`src/rtl/instr_fetch_queue.sv`:
```
// -----------------------------------------------------------------------------
// instr_fetch_queue
//
// Fetch stage sitting directly behind the PC register. Samples the current PC,
// issues one outstanding request at a time to a variable-latency instruction
// memory, buffers returned words together with their PCs in a small FIFO and
// hands them to decode over a valid/ready handshake. A redirect (flush) drops
// everything queued and discards the response of any fetch still in flight.
//
// Parameters
//   DATA_WIDTH  width of PC, memory address and instruction word
//   DEPTH       FIFO entries (power of two, >= 2)
//
// Ports
//   clk          rising-edge clock
//   rst          synchronous active-high reset
//   pc           current PC from the PC register
//   pc_en        PC register may advance (high only on request-issue cycles)
//   flush        redirect: drop queue and in-flight fetch
//   imem_req     memory request, held until imem_ack
//   imem_addr    request address, stable while imem_req is high
//   imem_ack     memory response valid for the outstanding request
//   imem_rdata   instruction word returned with imem_ack
//   instr_valid  head entry available to decode
//   instr        head instruction (NOP when !instr_valid)
//   instr_pc     PC of the head instruction (0 when !instr_valid)
//   instr_ready  decode accepts the head this cycle
// -----------------------------------------------------------------------------
module instr_fetch_queue #(
  parameter int unsigned DATA_WIDTH = 32,
  parameter int unsigned DEPTH      = 4
) (
  input  logic                  clk,
  input  logic                  rst,
  input  logic [DATA_WIDTH-1:0] pc,
  output logic                  pc_en,
  input  logic                  flush,
  output logic                  imem_req,
  output logic [DATA_WIDTH-1:0] imem_addr,
  input  logic                  imem_ack,
  input  logic [DATA_WIDTH-1:0] imem_rdata,
  output logic                  instr_valid,
  output logic [DATA_WIDTH-1:0] instr,
  output logic [DATA_WIDTH-1:0] instr_pc,
  input  logic                  instr_ready
);

  localparam int unsigned PTR_W = $clog2(DEPTH);
  localparam int unsigned CNT_W = $clog2(DEPTH + 1);

  localparam logic [CNT_W-1:0]      FULL_CNT = CNT_W'(DEPTH);
  localparam logic [DATA_WIDTH-1:0] NOP      = DATA_WIDTH'(32'h0000_0013);

  typedef enum logic [1:0] {
    IDLE = 2'd0,
    WAIT = 2'd1,
    DROP = 2'd2
  } state_t;

  state_t state_q, state_d;

  logic [DATA_WIDTH-1:0] req_pc_q, req_pc_d;
  logic [CNT_W-1:0]      count_q, count_d;
  logic [PTR_W-1:0]      rd_ptr_q, rd_ptr_d;
  logic [PTR_W-1:0]      wr_ptr_q, wr_ptr_d;

  logic [DATA_WIDTH-1:0] pc_mem    [DEPTH];
  logic [DATA_WIDTH-1:0] instr_mem [DEPTH];

  logic can_issue;
  logic push;
  logic pop;

  // ---------------------------------------------------------------------------
  // Control strobes
  // ---------------------------------------------------------------------------
  // Issue decision uses the registered count, so a pop in the same cycle only
  // frees a slot for the following IDLE check.
  assign can_issue = (state_q == IDLE) && !flush && (count_q < FULL_CNT);

  // Responses are only kept when they answer a live request; DROP swallows them.
  assign push = (state_q == WAIT) && imem_ack && !flush;

  // instr_valid already excludes flush, so flush also blocks pops.
  assign pop  = instr_valid && instr_ready;

  // ---------------------------------------------------------------------------
  // FSM: state register
  // ---------------------------------------------------------------------------
  always_ff @(posedge clk) begin
    if (rst) begin
      state_q <= IDLE;
    end else begin
      state_q <= state_d;
    end
  end

  // ---------------------------------------------------------------------------
  // FSM: next-state logic
  // ---------------------------------------------------------------------------
  always_comb begin
    state_d = state_q;
    unique case (state_q)
      IDLE: begin
        if (can_issue) begin
          state_d = WAIT;
        end
      end
      WAIT: begin
        if (imem_ack) begin
          state_d = IDLE;
        end else if (flush) begin
          state_d = DROP;
        end
      end
      DROP: begin
        // The request cannot be withdrawn; wait for its response and drop it.
        if (imem_ack) begin
          state_d = IDLE;
        end
      end
      default: state_d = IDLE;
    endcase
  end

  // ---------------------------------------------------------------------------
  // FSM: outputs
  // ---------------------------------------------------------------------------
  always_comb begin
    pc_en     = 1'b0;
    imem_req  = 1'b0;
    imem_addr = '0;
    unique case (state_q)
      IDLE: begin
        // Held low while reset is asserted so the PC register does not advance.
        pc_en = can_issue && !rst;
      end
      WAIT, DROP: begin
        imem_req  = 1'b1;
        imem_addr = req_pc_q;
      end
      default: begin
        pc_en    = 1'b0;
        imem_req = 1'b0;
      end
    endcase
  end

  // ---------------------------------------------------------------------------
  // Request PC capture and FIFO bookkeeping
  // ---------------------------------------------------------------------------
  always_comb begin
    req_pc_d = req_pc_q;
    if (can_issue) begin
      req_pc_d = pc;
    end
  end

  always_comb begin
    count_d  = count_q;
    rd_ptr_d = rd_ptr_q;
    wr_ptr_d = wr_ptr_q;
    if (flush) begin
      count_d  = '0;
      rd_ptr_d = '0;
      wr_ptr_d = '0;
    end else begin
      // Pointers are PTR_W wide and DEPTH is a power of two, so they wrap
      // naturally modulo DEPTH.
      if (push) begin
        wr_ptr_d = wr_ptr_q + PTR_W'(1);
      end
      if (pop) begin
        rd_ptr_d = rd_ptr_q + PTR_W'(1);
      end
      unique case ({push, pop})
        2'b10:   count_d = count_q + CNT_W'(1);
        2'b01:   count_d = count_q - CNT_W'(1);
        default: count_d = count_q;
      endcase
    end
  end

  always_ff @(posedge clk) begin
    if (rst) begin
      req_pc_q <= '0;
      count_q  <= '0;
      rd_ptr_q <= '0;
      wr_ptr_q <= '0;
    end else begin
      req_pc_q <= req_pc_d;
      count_q  <= count_d;
      rd_ptr_q <= rd_ptr_d;
      wr_ptr_q <= wr_ptr_d;
    end
  end

  // Storage carries no reset: contents are qualified by count.
  always_ff @(posedge clk) begin
    if (push && !rst) begin
      pc_mem[wr_ptr_q]    <= req_pc_q;
      instr_mem[wr_ptr_q] <= imem_rdata;
    end
  end

  // ---------------------------------------------------------------------------
  // Decode-side head presentation
  // ---------------------------------------------------------------------------
  always_comb begin
    instr_valid = (count_q != '0) && !flush;
    instr       = NOP;
    instr_pc    = '0;
    if (instr_valid) begin
      instr    = instr_mem[rd_ptr_q];
      instr_pc = pc_mem[rd_ptr_q];
    end
  end

endmodule

```
`config.mk`:
```
export PLATFORM = asap7
export DESIGN_NAME = instr_fetch_queue
export DESIGN_NICKNAME = d
export VERILOG_FILES = /design/src/rtl/instr_fetch_queue.sv
export SDC_FILE = /design/constraint.sdc
export NUM_CORES = 1
export LEC_CHECK = 0
export ABC_AREA = 1
export BUFFER_PORTS_ARGS = -buffer_cell BUFx2_ASAP7_75t_R
export CORE_MARGIN = 3
export CORE_UTILIZATION = 41
export CORNER = BC
export DETAILED_ROUTE_END_ITERATION = 10
export SLEW_MARGIN = 20
export SYNTH_ARGS = -nofsm -noshare
export SYNTH_HDL_FRONTEND = slang
export SYNTH_SLANG_ARGS = --single-unit
export TNS_END_PERCENT = 20
```
`constraint.sdc`:
```
# times in ps, capacitances in fF
create_clock -name clk -period 300 [get_ports clk]
set_clock_uncertainty 20 [all_clocks]
set_input_delay 45 -clock clk [delete_from_list [all_inputs] [get_ports clk]]
set_output_delay 45 -clock clk [all_outputs]
set_load 3 [all_outputs]
```
* Yosys cells after proc, flatten, opt, wreduce, memory -nomap -nowiden
Memories as Yosys holds them, arrays and structs flattened. A register that Yosys moved wholly into a read port is not among the register bits.
Index checks and enable logic that the tools add are counted.
** Storage, ports and cells
- Register bits after elaboration :: 41
- Bits in writable memories :: 256
- Output and inout bits :: 99
- Memories kept :: 2
** Memory list
- instr_mem :: words 4, bits a word 32, rd ports 1, clocked after memory_dff 1, wr ports 1, RTL line 68 : logic [DATA_WIDTH-1:0] instr_mem [DEPTH];
- pc_mem :: words 4, bits a word 32, rd ports 1, clocked after memory_dff 1, wr ports 1, RTL line 67 : logic [DATA_WIDTH-1:0] pc_mem [DEPTH];
** Operators by class
- $add $sub $neg :: 4
- $lt $le $gt $ge :: 1
- Eq/ne operators :: 7
- Muxes and demuxes :: 17
- Reduce and logical (&&, ||, !) cells :: 16
** Operators with widths (number)
- $mux W32 :: 3
- $mux W2 :: 8
- $logic_and A1 B1 Y1 :: 8
- $pmux W2 S3 :: 1
- $pmux W3 S2 :: 1
- $add A2 B1 Y2 const B :: 2
- $eq A2 B1 Y1 const B :: 2
- $eq A2 B2 Y1 const B :: 2
- $mux W1 :: 4
- $ne A2 B2 Y1 const B :: 2
- $reduce_or A2 Y1 :: 2
- $add A3 B1 Y3 const B :: 1
- $lt A3 B3 Y1 const B :: 1
- $ne A3 B3 Y1 const B :: 1
- $reduce_and A3 Y1 :: 1
- $reduce_bool A3 Y1 :: 1
- $sub A3 B1 Y3 const B :: 1
- $logic_not A1 Y1 :: 2
- $logic_not A2 Y1 :: 1
- $reduce_bool A2 Y1 :: 1

* Longest topological paths before layout
Gate-level depths: netlist of the first run.
- Word-level depth :: 6
- Depth in mapped cells :: 9

* Worst setup path after synthesis of the first run
OpenSTA, ideal clock, no wires.
- Path kind :: reg-to-output
- From :: reg count_q[0]
- To :: out instr[10]
- Arrival :: 158.7 ps
- Data required time :: 235.0 ps
- Slack :: 76.3 ps
- Stages on the path, launching flop included :: 6
- Cells stage by stage :: DFFHQNx1 -> NAND2x1 -> OAI21x1 -> BUFx2 -> BUFx2 -> AOI21x1
** On the way
- Word-level cells in the longest chain between the ends :: 3
** Ends and longest elaborated chain
- start, declared :: RTL line 63 : logic [CNT_W-1:0] count_q, count_d;
- start signal, assigned :: RTL line 192 : count_q <= count_d;
- $reduce_bool A3 Y1 :: RTL line 210 : instr_valid = (count_q != '0) && !flush;
- $logic_and A1 B1 Y1 :: RTL line 210
- $mux W32 :: RTL line 213 : if (instr_valid) begin
- end, declared :: RTL line 43 : output logic [DATA_WIDTH-1:0] instr,
Every way passes these cells.

* Final worst setup path of the first run
- From :: reg count_q[1]
- To :: out instr_pc[19]
** On the way
- Word-level cells in the longest chain between the ends :: 3
** Ends and longest elaborated chain
- $reduce_bool A3 Y1 :: RTL line 210
- $logic_and A1 B1 Y1 :: RTL line 210
- $mux W32 :: RTL line 213
- end, declared :: RTL line 44 : output logic [DATA_WIDTH-1:0] instr_pc,
Every way passes these cells.

==> impl_metrics.yaml, run 1 <==
run_status:
  status: "finished with violations"
  violations: "negative setup slack"
cts:
  clock-root-buffer: "BUFx8"
  clk_latency_ps: 70
  clock-sinks: 299
  clockBufferDepth: 3
  htree_levels: 1
  cts_tree: "built"
  cts_made_buffers: 18
  cts.clk_slew.worst_paths_ps: 14
detailed_routing:
  drc: 0
  routedWlPerCell_um: 2.61
  viasPerCell: 7.66
  drtIter0Drc: 281
  postRouteAntennaNets: 0
  num_vias: 14922
  drt_wl_total_um: 5090
  first_pass_iters: 3
timing:
  slew-limit-headroom_pct: 32.1
  post-route-worst-setup-slack_ps: -5.25
  setup_viol: 19
  rsz0062_at_grt: "yes"
  fin_crit_sh_pct: 102
  drv_slew: 0
  tightest_slew_ps: 217
  period_minus_slack_ps: 305
  hold_viol_final: 0
  fmax_mhz: 3280
critical_path:
  endpoint_kind: "primary output"
  critPathMaxStageDelay_ps: 41
  path_delay_family: "buffers and inverters"
  timing.reg2reg.setup_slack_ps: 21
  path_max_fanout: 24
  start_kind: "flip-flop"
  path_class: "reg2out"
  r2r-end: "instr_mem[1][2]"
  crit_path_cell_trace: "NAND2x1 > OAI21x1 > BUFx4 > AOI21x1 > BUFx3"
  crit_buf_inv: 2
  required_ps: 235
  rr_worst_depth: 8
  rr_startpoint: "state_q[0]"
  critical_path_arrival_ps: 240
  crit_slowest_cell: "DFFHQNx1"
pwr:
  ir_drop_uv: 6260
  p_per_area_nw_per_um2: 15300
  power.leakage_nw: 160
  finalPower_w: 0.00362
logic_synthesis:
  synth.most_common_cell: "AO21x1"
  synth_common_cells: "AO21x1, DFFHQNx1, AOI21x1"
  synth_ff_type: "DFFHQNx1"
  ys_types: 28
  synth_area_um2: 202
  synth_seq_cells: 299
  synth_top_cell_by_area: "DFFHQNx1"
  synth.area.top_cells: "DFFHQNx1, AO21x1, AOI21x1"
  syn_inst: 1484
  synthArstFlopShare_pct: 0
  synth.yosys.warnings: 1
  syn_area_per_cell_um2: 0.136
  ys_seq_area_share_pct: 43.2
  synth_fp_nets: 1553
  synth.top_cell.area_share_pct: 43.2
hold_path:
  min_path_cells: 4
  min-delay-start: "imem_rdata[9]"
  hp-class: "in2reg"
  min_to: "instr_mem[3][9]"
global_route:
  grt_pass1_vias: 13611
  grt_usage_pct: 7.40
  grt_max_degree: 99
  gr-total-overflow: 0
  grt_pass1_wl_um: 7660
layout:
  n_antenna_cell: 0
  final_nets: 1845
  fillers: 2429
  syn2layout_area_growth_pct: 17.4
  drive_above_1_share_pct: 33.5
  design_area_um2: 237
die:
  ios: 168
  fp.dieW_um: 28.2
  num_rows: 81
  start_util_pct: 41.7
  core_um2: 484
  dieArea_um2: 795
  die_h_um: 28.2
flow_run:
  max_cap_viol_count: 0
place:
  pre_cts_slack_ps: 44.1
  port_buffers: 167
  dp_hpwl_um: 3080
  place.gp.congestion: 0.543
  placed_area_um2: 209
-- worst min-delay path, cell delays in order --
cell and delay, ps:
BUFx2 11, BUFx2 13, BUFx2 16, OA21x2 17
-- power by group --
group          internal, W  switching (W)  leakage (nW)  total (W)
logic             0.000305       0.000233           112   0.000538
registers          0.00171       0.000121          40.4    0.00183
clock network     0.000696       0.000551          7.49    0.00125
-- worst max path at each step --
stage                           end  depth (start not counted)       start  slack (ps)
finish                 instr_pc[19]                          5  count_q[1]          -5
detailed placement  instr_mem[2][0]                          9       flush          44
floorplan                 instr[10]                          5  count_q[0]          76
global route              instr[28]                          6   flip-flop         -15
CTS                    instr_pc[31]                          6   flip-flop          -5
global placement    instr_mem[1][5]                          9       flush          45
-- through the flow --
stage          TNS [ps]  cells  util [%]  hold slack [ps]
6_report          -42.1   1949      48.9             2.41
5_1_grt            -648   1949      48.9            0.190
4_1_cts           -34.7   1947      48.7           0.0124
3_5_place_dp          0   1677      43.1             16.1
3_3_place_gp          0   1677      43.1             15.8
2_1_floorplan         0   1484         -             15.1
-- metal layers --
metal | track usage (%) | wire [µm]
M7 | 0 | 0
M6 | 0 | 0
M5 | 1.56 | 173
M4 | 2.76 | 480
M3 | 14.9 | 2440
M2 | 16.6 | 1990
-- logic make-up after synthesis --
logic type	Yosys count	synth area share [%]
AND/OR/NAND/NOR	294	13.9
flip-flops	299	43.2
AO/OA/AOI/OAI	683	34.3
buffers and inverters	207	8.45
XOR/XNOR	1	0.0795
-- final cells by class --
cell class              instances  area, µm²  share of cell area (%)
clock buffers                  29       7.44                    3.14
clock inverters                 2      0.394                   0.166
inverters                      29       1.47                   0.622
multi-input cells             978       97.7                    41.3
flip-flops and latches        299       87.2                    36.8
well taps                     162       4.72                    1.99
repair buffers                449       37.8                    16.0
repair inverters                1     0.0583                  0.0246
-- sequential cells by signal (all words and copies together), names as in the netlist, named ones only --
| name | cells |
|---|---|
| instr_mem | 128 |
| pc_mem | 128 |
| req_pc_q | 32 |
| count_q | 3 |
| rd_ptr_q | 2 |
| state_q | 2 |
| wr_ptr_q | 2 |
-- cell usage in the layout, fill, tap and decap left out --
master     instances
AO21x1           327
INVx2              4
BUFx10             2
BUFx2            355
BUFx8              3
AOI211x1           1
BUFx6f            22
OAI21x1           78
AND5x1            64
OR2x2              2
AND2x6             1
DFFHQNx1         297
NOR2x1            99
OR4x2              3
OA21x2            61
INVx3              3
AND4x1             2
BUFx4              1
NAND2x2            3
BUFx12f            5
AOI21x1          184
INVx5              1
BUFx3             63
AND3x4             1
BUFx12             4
INVx4              1
AND2x2             4
NAND3x1            2
BUFx24             2
NOR2x2             1
NAND2x1          108
BUFx4f             1
AND3x1             4
CKINVDCx8          1
INVx1             22
DFFHQNx2           2
XNOR2x2            1
BUFx16f           20
OA211x2           32
-- what timing repair did --
item                                   4_1_cts  5_1_grt
setup endpoints to repair                   86       82
pin swaps                                    6       11
endpoints found under the hold margin      169        0
hold buffers                               227        0
setup buffers                                8        0
gates resized for setup                     43       20
cloned                                       4        2
Note: power is estimated with default switching activity, not from simulation.
==> run 2: changes to the inputs <==
==> constraint.sdc (replaced) <==
# times in ps, capacitances in fF
create_clock -name clk -period 309 [get_ports clk]
set_clock_uncertainty 20 [all_clocks]
set_input_delay 46.35 -clock clk [delete_from_list [all_inputs] [get_ports clk]]
set_output_delay 46.35 -clock clk [all_outputs]
set_load 3 [all_outputs]
==> run 2 against run 1 <==
Effect of this change:
- the run now ends clean
- count of clock-buffer cells in the layout shrank 4
- non-clock buffer count shrank 17
- critical path type unchanged
- first-iteration DRC count shrank 8.9%
==> impl_metrics.yaml, run 2 (synthesis results as in run 1) <==
hold_path:
  min-delay-start: "imem_rdata[17]"
  hp-class: "in2reg"
  min_path_cells: 5
  min_to: "instr_mem[0][17]"
die:
  dieArea_um2: 795
  core_um2: 484
  start_util_pct: 41.7
  die_h_um: 28.2
  fp.dieW_um: 28.2
  ios: 168
  num_rows: 81
global_route:
  grt_max_degree: 123
  grt_usage_pct: 7.06
  grt_pass1_wl_um: 7340
  gr-total-overflow: 0
  grt_pass1_vias: 13193
layout:
  drive_above_1_share_pct: 32.7
  syn2layout_area_growth_pct: 16.7
  final_nets: 1826
  top_regs: "instr_mem (128), pc_mem (128), req_pc_q (32)"
  fillers: 2391
  layout_common_cells: "BUFx2, AO21x1, DFFHQNx1"
  final_common_cell: "BUFx2"
  n_antenna_cell: 0
cts:
  cts_tree: "built"
  htree_levels: 1
  clock-sinks: 299
  clock-root-buffer: "BUFx8"
  cts.clk_slew.worst_paths_ps: 14
  clk_latency_ps: 68
  cts_made_buffers: 17
  clockBufferDepth: 3
detailed_routing:
  first_pass_iters: 4
  drtIter0Drc: 256
  top_layer_used: "M5"
  drt_wl_total_um: 5120
  num_vias: 14770
  postRouteAntennaNets: 0
  m4RoutedLength_um: 481
  viasPerCell: 7.66
  drc: 0
  wl_m3_um: 2390
  routedWlPerCell_um: 2.66
  wl_m2_um: 2060
timing:
  holdWs_ps: 2.39
  setup_viol: 0
  fmax_mhz: 3270
  fin_crit_sh_pct: 98.8
  tightest_slew_ps: 210
  setup_tns_ps: 0
  hold_viol_final: 0
  period_minus_slack_ps: 305
  rsz0062_at_grt: "yes"
  slew-limit-headroom_pct: 34.5
  drv_slew: 0
pwr:
  p_per_area_nw_per_um2: 14500
  power.leakage_nw: 161
  ir_drop_uv: 6300
  p_int_w: 0.00255
  clock_power_share_pct: 32.9
  swShare_pct: 25.4
  power_frac_seq_pct: 52.0
  combPwrFrac_pct: 15.1
  p_switching_w: 0.000870
critical_path:
  rr_worst_depth: 9
  crit_slowest_cell: "DFFHQNx2"
  path_class: "reg2out"
  path_delay_family: "buffers and inverters"
  critical_path_arrival_ps: 239
  r2r-end: "instr_mem[3][0]"
  start_kind: "flip-flop"
  endpoint_kind: "primary output"
  crit_buf_inv: 3
  rr_startpoint: "state_q[0]"
  timing.reg2reg.setup_slack_ps: 18
  path_max_fanout: 26
  cp_common_cell: "AO21x1"
  required_ps: 243
  critPathMaxStageDelay_ps: 47
  crit_path_cell_trace: "INVx4 > BUFx6f > AO21x1 > AO21x1 > AOI21x1 > BUFx2"
place:
  dp_hpwl_um: 2970
  port_buffers: 167
  place.gp.congestion: 0.540
flow_run:
  max_cap_viol_count: 0
run_status:
  status: "complete, no violations"
-- run 2: layout make-up --
cell class                      count  area, µm²  share of cell area, %
Clock buffer                       25       6.53                   2.77
Multi-Input combinational cell    978       97.7                   41.5
Tap cell                          162       4.72                   2.01
Inverter                           29       1.52                  0.644
Sequential cell                   299       87.2                   37.0
Timing Repair Buffer              432       37.6                   16.0
Clock inverter                      3      0.292                  0.124
-- run 2: metal layers --
layer  up-vias  global-route usage, %
M7           -                      0
M2        8195                   16.1
M3         728                   13.9
M1        5723                      -
M6           0                      0
M4         124                   2.58
M5           0                   1.68
-- run 2: how the worst max path moves through the flow --
stage | from | endpoint | depth (start not counted)
final | flip-flop | instr_pc[19] | 6
after global routing | flip-flop | instr[9] | 6
after CTS | flip-flop | instr_pc[31] | 6
after detailed placement | flush | instr_mem[3][23] | 9
after global placement | flush | instr_mem[3][22] | 9
after floorplan | count_q[0] | instr[10] | 5
-- run 2: metrics by stage --
stage | utilization, % | setup slack [ps] | power (W) | instances | area [µm²]
after floorplan | - | 83.9 | 0.00222 | 1484 | 202
after global placement | 42.9 | 37.0 | 0.00228 | 1668 | 208
after detailed placement | 42.9 | 34.8 | 0.00229 | 1668 | 208
after CTS | 47.3 | -0.388 | 0.00343 | 1890 | 229
after global routing | 48.7 | -5.94 | 0.00350 | 1928 | 236
final | 48.7 | 3.65 | 0.00342 | 1928 | 236
-- run 2: worst reg2reg max path, stage delays in order, from the launching register on --
cell and delay (ps):
DFFHQNx1 43, INVx2 11, NAND2x1 13, NOR2x2 15, AND3x4 38, NAND2x2 27, BUFx6f 23, NAND2x1 57
OA21x2 18, BUFx2 13
-- run 2: power groups by stage --
stage | logic [W] | clock network [W] | registers (W)
2_1_floorplan | 0.000427 | 0 | 0.00179
3_3_place_gp | 0.000451 | 0 | 0.00183
3_5_place_dp | 0.000454 | 0 | 0.00183
4_1_cts | 0.000507 | 0.00114 | 0.00178
5_1_grt | 0.000540 | 0.00117 | 0.00179
6_report | 0.000515 | 0.00113 | 0.00178
-- run 2: repair_timing --
item                                    in CTS  in global routing
endpoints found under the setup margin      65                 69
endpoints found under the hold margin      167                 14
gates resized for setup                      5                 70
setup buffers                                4                  9
cloned                                       0                 15
pin swaps                                    1                 19
hold buffers                               190                 13
==> run 3: changes to the inputs <==
--- a/config.mk
+++ b/config.mk
@@ -7,10 +7,12 @@
 export LEC_CHECK = 0
 export ABC_AREA = 1
 export BUFFER_PORTS_ARGS = -buffer_cell BUFx2_ASAP7_75t_R
+export CORE_ASPECT_RATIO = 1.1
 export CORE_MARGIN = 3
 export CORE_UTILIZATION = 41
 export CORNER = BC
 export DETAILED_ROUTE_END_ITERATION = 10
+export PLACE_DENSITY = 0.61
 export SLEW_MARGIN = 20
 export SYNTH_ARGS = -nofsm -noshare
 export SYNTH_HDL_FRONTEND = slang
==> run 3 against run 2 <==
Effect of this change:
- wire length fell by 2.6%
- final area is 1.3% lower
- utilization down 0.65 points
- final cell count rose by 0.21%
- combinational power fell by 0.8%
- clock power barely moved
==> impl_metrics.yaml, run 3 (synthesis results as in run 1) <==
timing:
  period_minus_slack_ps: 306
  fin_crit_sh_pct: 99.1
  hold_viol_final: 0
  tightest_slew_ps: 195
  setup_viol: 0
  drv_slew: 0
  slew-limit-headroom_pct: 38.9
  rsz0062_at_grt: "yes"
  post-route-worst-setup-slack_ps: 2.65
  fmax_mhz: 3260
detailed_routing:
  viasPerCell: 7.59
  first_pass_iters: 4
  num_vias: 14670
  routedWlPerCell_um: 2.58
  drc: 0
  postRouteAntennaNets: 0
  drtIter0Drc: 221
  drt_wl_total_um: 4990
place:
  place.gp.congestion: 0.533
  port_buffers: 167
  dp_hpwl_um: 3100
  placed_area_um2: 208
  pre_cts_slack_ps: 52.8
cts:
  clock-root-buffer: "BUFx8"
  cts_tree: "built"
  htree_levels: 1
  clockBufferDepth: 3
  clk_latency_ps: 67
  cts.clk_slew.worst_paths_ps: 15
  cts_made_buffers: 17
  clock-sinks: 299
global_route:
  grt_pass1_wl_um: 7580
  grt_pass1_vias: 13496
  gr-total-overflow: 0
  grt_usage_pct: 7.31
  grt_max_degree: 99
pwr:
  power_frac_seq_pct: 51.8
  power.leakage_nw: 152
  clock_power_share_pct: 33.4
  p_per_area_nw_per_um2: 14800
  p_switching_w: 0.000875
  swShare_pct: 25.4
  ir_drop_uv: 7410
  p_int_w: 0.00256
  finalPower_w: 0.00344
  combPwrFrac_pct: 14.9
die:
  fp.dieW_um: 27.2
  core_um2: 485
  ios: 168
  start_util_pct: 41.7
  num_rows: 85
  die_h_um: 29.3
  dieArea_um2: 795
layout:
  fin_util_pct: 48.0
  final_nets: 1822
  drive_above_1_share_pct: 32.5
  top_regs: "instr_mem (128), pc_mem (128), req_pc_q (32)"
  n_antenna_cell: 0
  final_common_cell: "BUFx2"
  layout_common_cells: "BUFx2, AO21x1, DFFHQNx1"
  syn2layout_area_growth_pct: 15.2
  design_area_um2: 233
critical_path:
  path_class: "reg2out"
  rr_startpoint: "state_q[0]"
  critical_path_arrival_ps: 240
  path_max_fanout: 61
  start_kind: "flip-flop"
  timing.reg2reg.setup_slack_ps: 55
  rr_worst_depth: 9
  required_ps: 243
  r2r-end: "instr_mem[2][2]"
  endpoint_kind: "primary output"
flow_run:
  max_cap_viol_count: 0
hold_path:
  min_path_cells: 5
  min_to: "instr_mem[2][5]"
  hp-class: "in2reg"
  min-delay-start: "imem_rdata[5]"
run_status:
  status: "complete, no violations"
## run 3: changes by cell type in the layout (fill, tap and decap cells not counted), sizes merged
cell     delta
BUF         -6
CKINVDC     +1
INV         +1
## run 3: what timing repair did
| action | in CTS | in global routing |
|---|---|---|
| cloned | 2 | 0 |
| gates resized for setup | 8 | 5 |
| hold buffers | 204 | 4 |
| endpoints found under the setup margin | 63 | 68 |
| setup buffers | 4 | 2 |
| endpoints found under the hold margin | 166 | 4 |
| pin swaps | 1 | 0 |
## run 3: power by group through the flow
| stage | clock [W] | sequential [W] | combinational [W] |
|---|---|---|---|
| finish | 0.00115 | 0.00178 | 0.000511 |
| global route | 0.00120 | 0.00179 | 0.000537 |
| CTS | 0.00116 | 0.00178 | 0.000512 |
| detailed placement | 0 | 0.00183 | 0.000457 |
| global placement | 0 | 0.00183 | 0.000455 |
| floorplan | 0 | 0.00179 | 0.000427 |
## run 3: area by class of cell
class | count | area (µm²)
multi-input combinational | 978 | 97.7
inverter | 29 | 1.44
tap | 170 | 4.96
timing repair buffer | 427 | 33.9
clock buffer | 24 | 6.66
fill | 2438 | 252
timing repair inverter | 1 | 0.0875
sequential | 299 | 87.2
clock inverter | 4 | 0.598
## run 3: through the flow
| stage | TNS [ps] | std cells | hold slack, ps |
|---|---|---|---|
| detailed placement | 0 | 1688 | 16.1 |
| CTS | 0 | 1926 | 0.0112 |
| floorplan | 0 | 1484 | 15.1 |
| finish | 0 | 1932 | 3.00 |
| global route | -48.4 | 1932 | 0.0960 |
| global placement | 0 | 1688 | 15.8 |
## run 3: how the worst max path moves through the flow
stage	from	to	cells after the start
floorplan	count_q[0]	instr[10]	5
detailed placement	flip-flop	instr_pc[29]	5
global route	flip-flop	instr[29]	7
global placement	flip-flop	instr_pc[29]	5
CTS	flip-flop	instr_pc[29]	6
finish	flip-flop	instr[29]	7
## run 3: layer usage
| layer | vias up | part of all wire (%) | global-route usage, % | wire, µm |
|---|---|---|---|---|
| M6 | 0 | 0 | 0 | 0 |
| M4 | 112 | 12 | 3.10 | 580 |
| M2 | 8079 | 39 | 16.5 | 1930 |
| M7 | - | 0 | 0 | 0 |
| M1 | 5715 | - | - | - |
| M3 | 764 | 47 | 14.3 | 2330 |
| M5 | 0 | 3.0 | 1.53 | 148 |
## run 3: worst max-delay path: stages, from the launching register on
cell	delay, ps
DFFHQNx2	51
BUFx3	20
BUFx6f	13
BUFx16f	22
AO21x1	20
AO21x1	17
AOI21x1	8
BUFx2	18
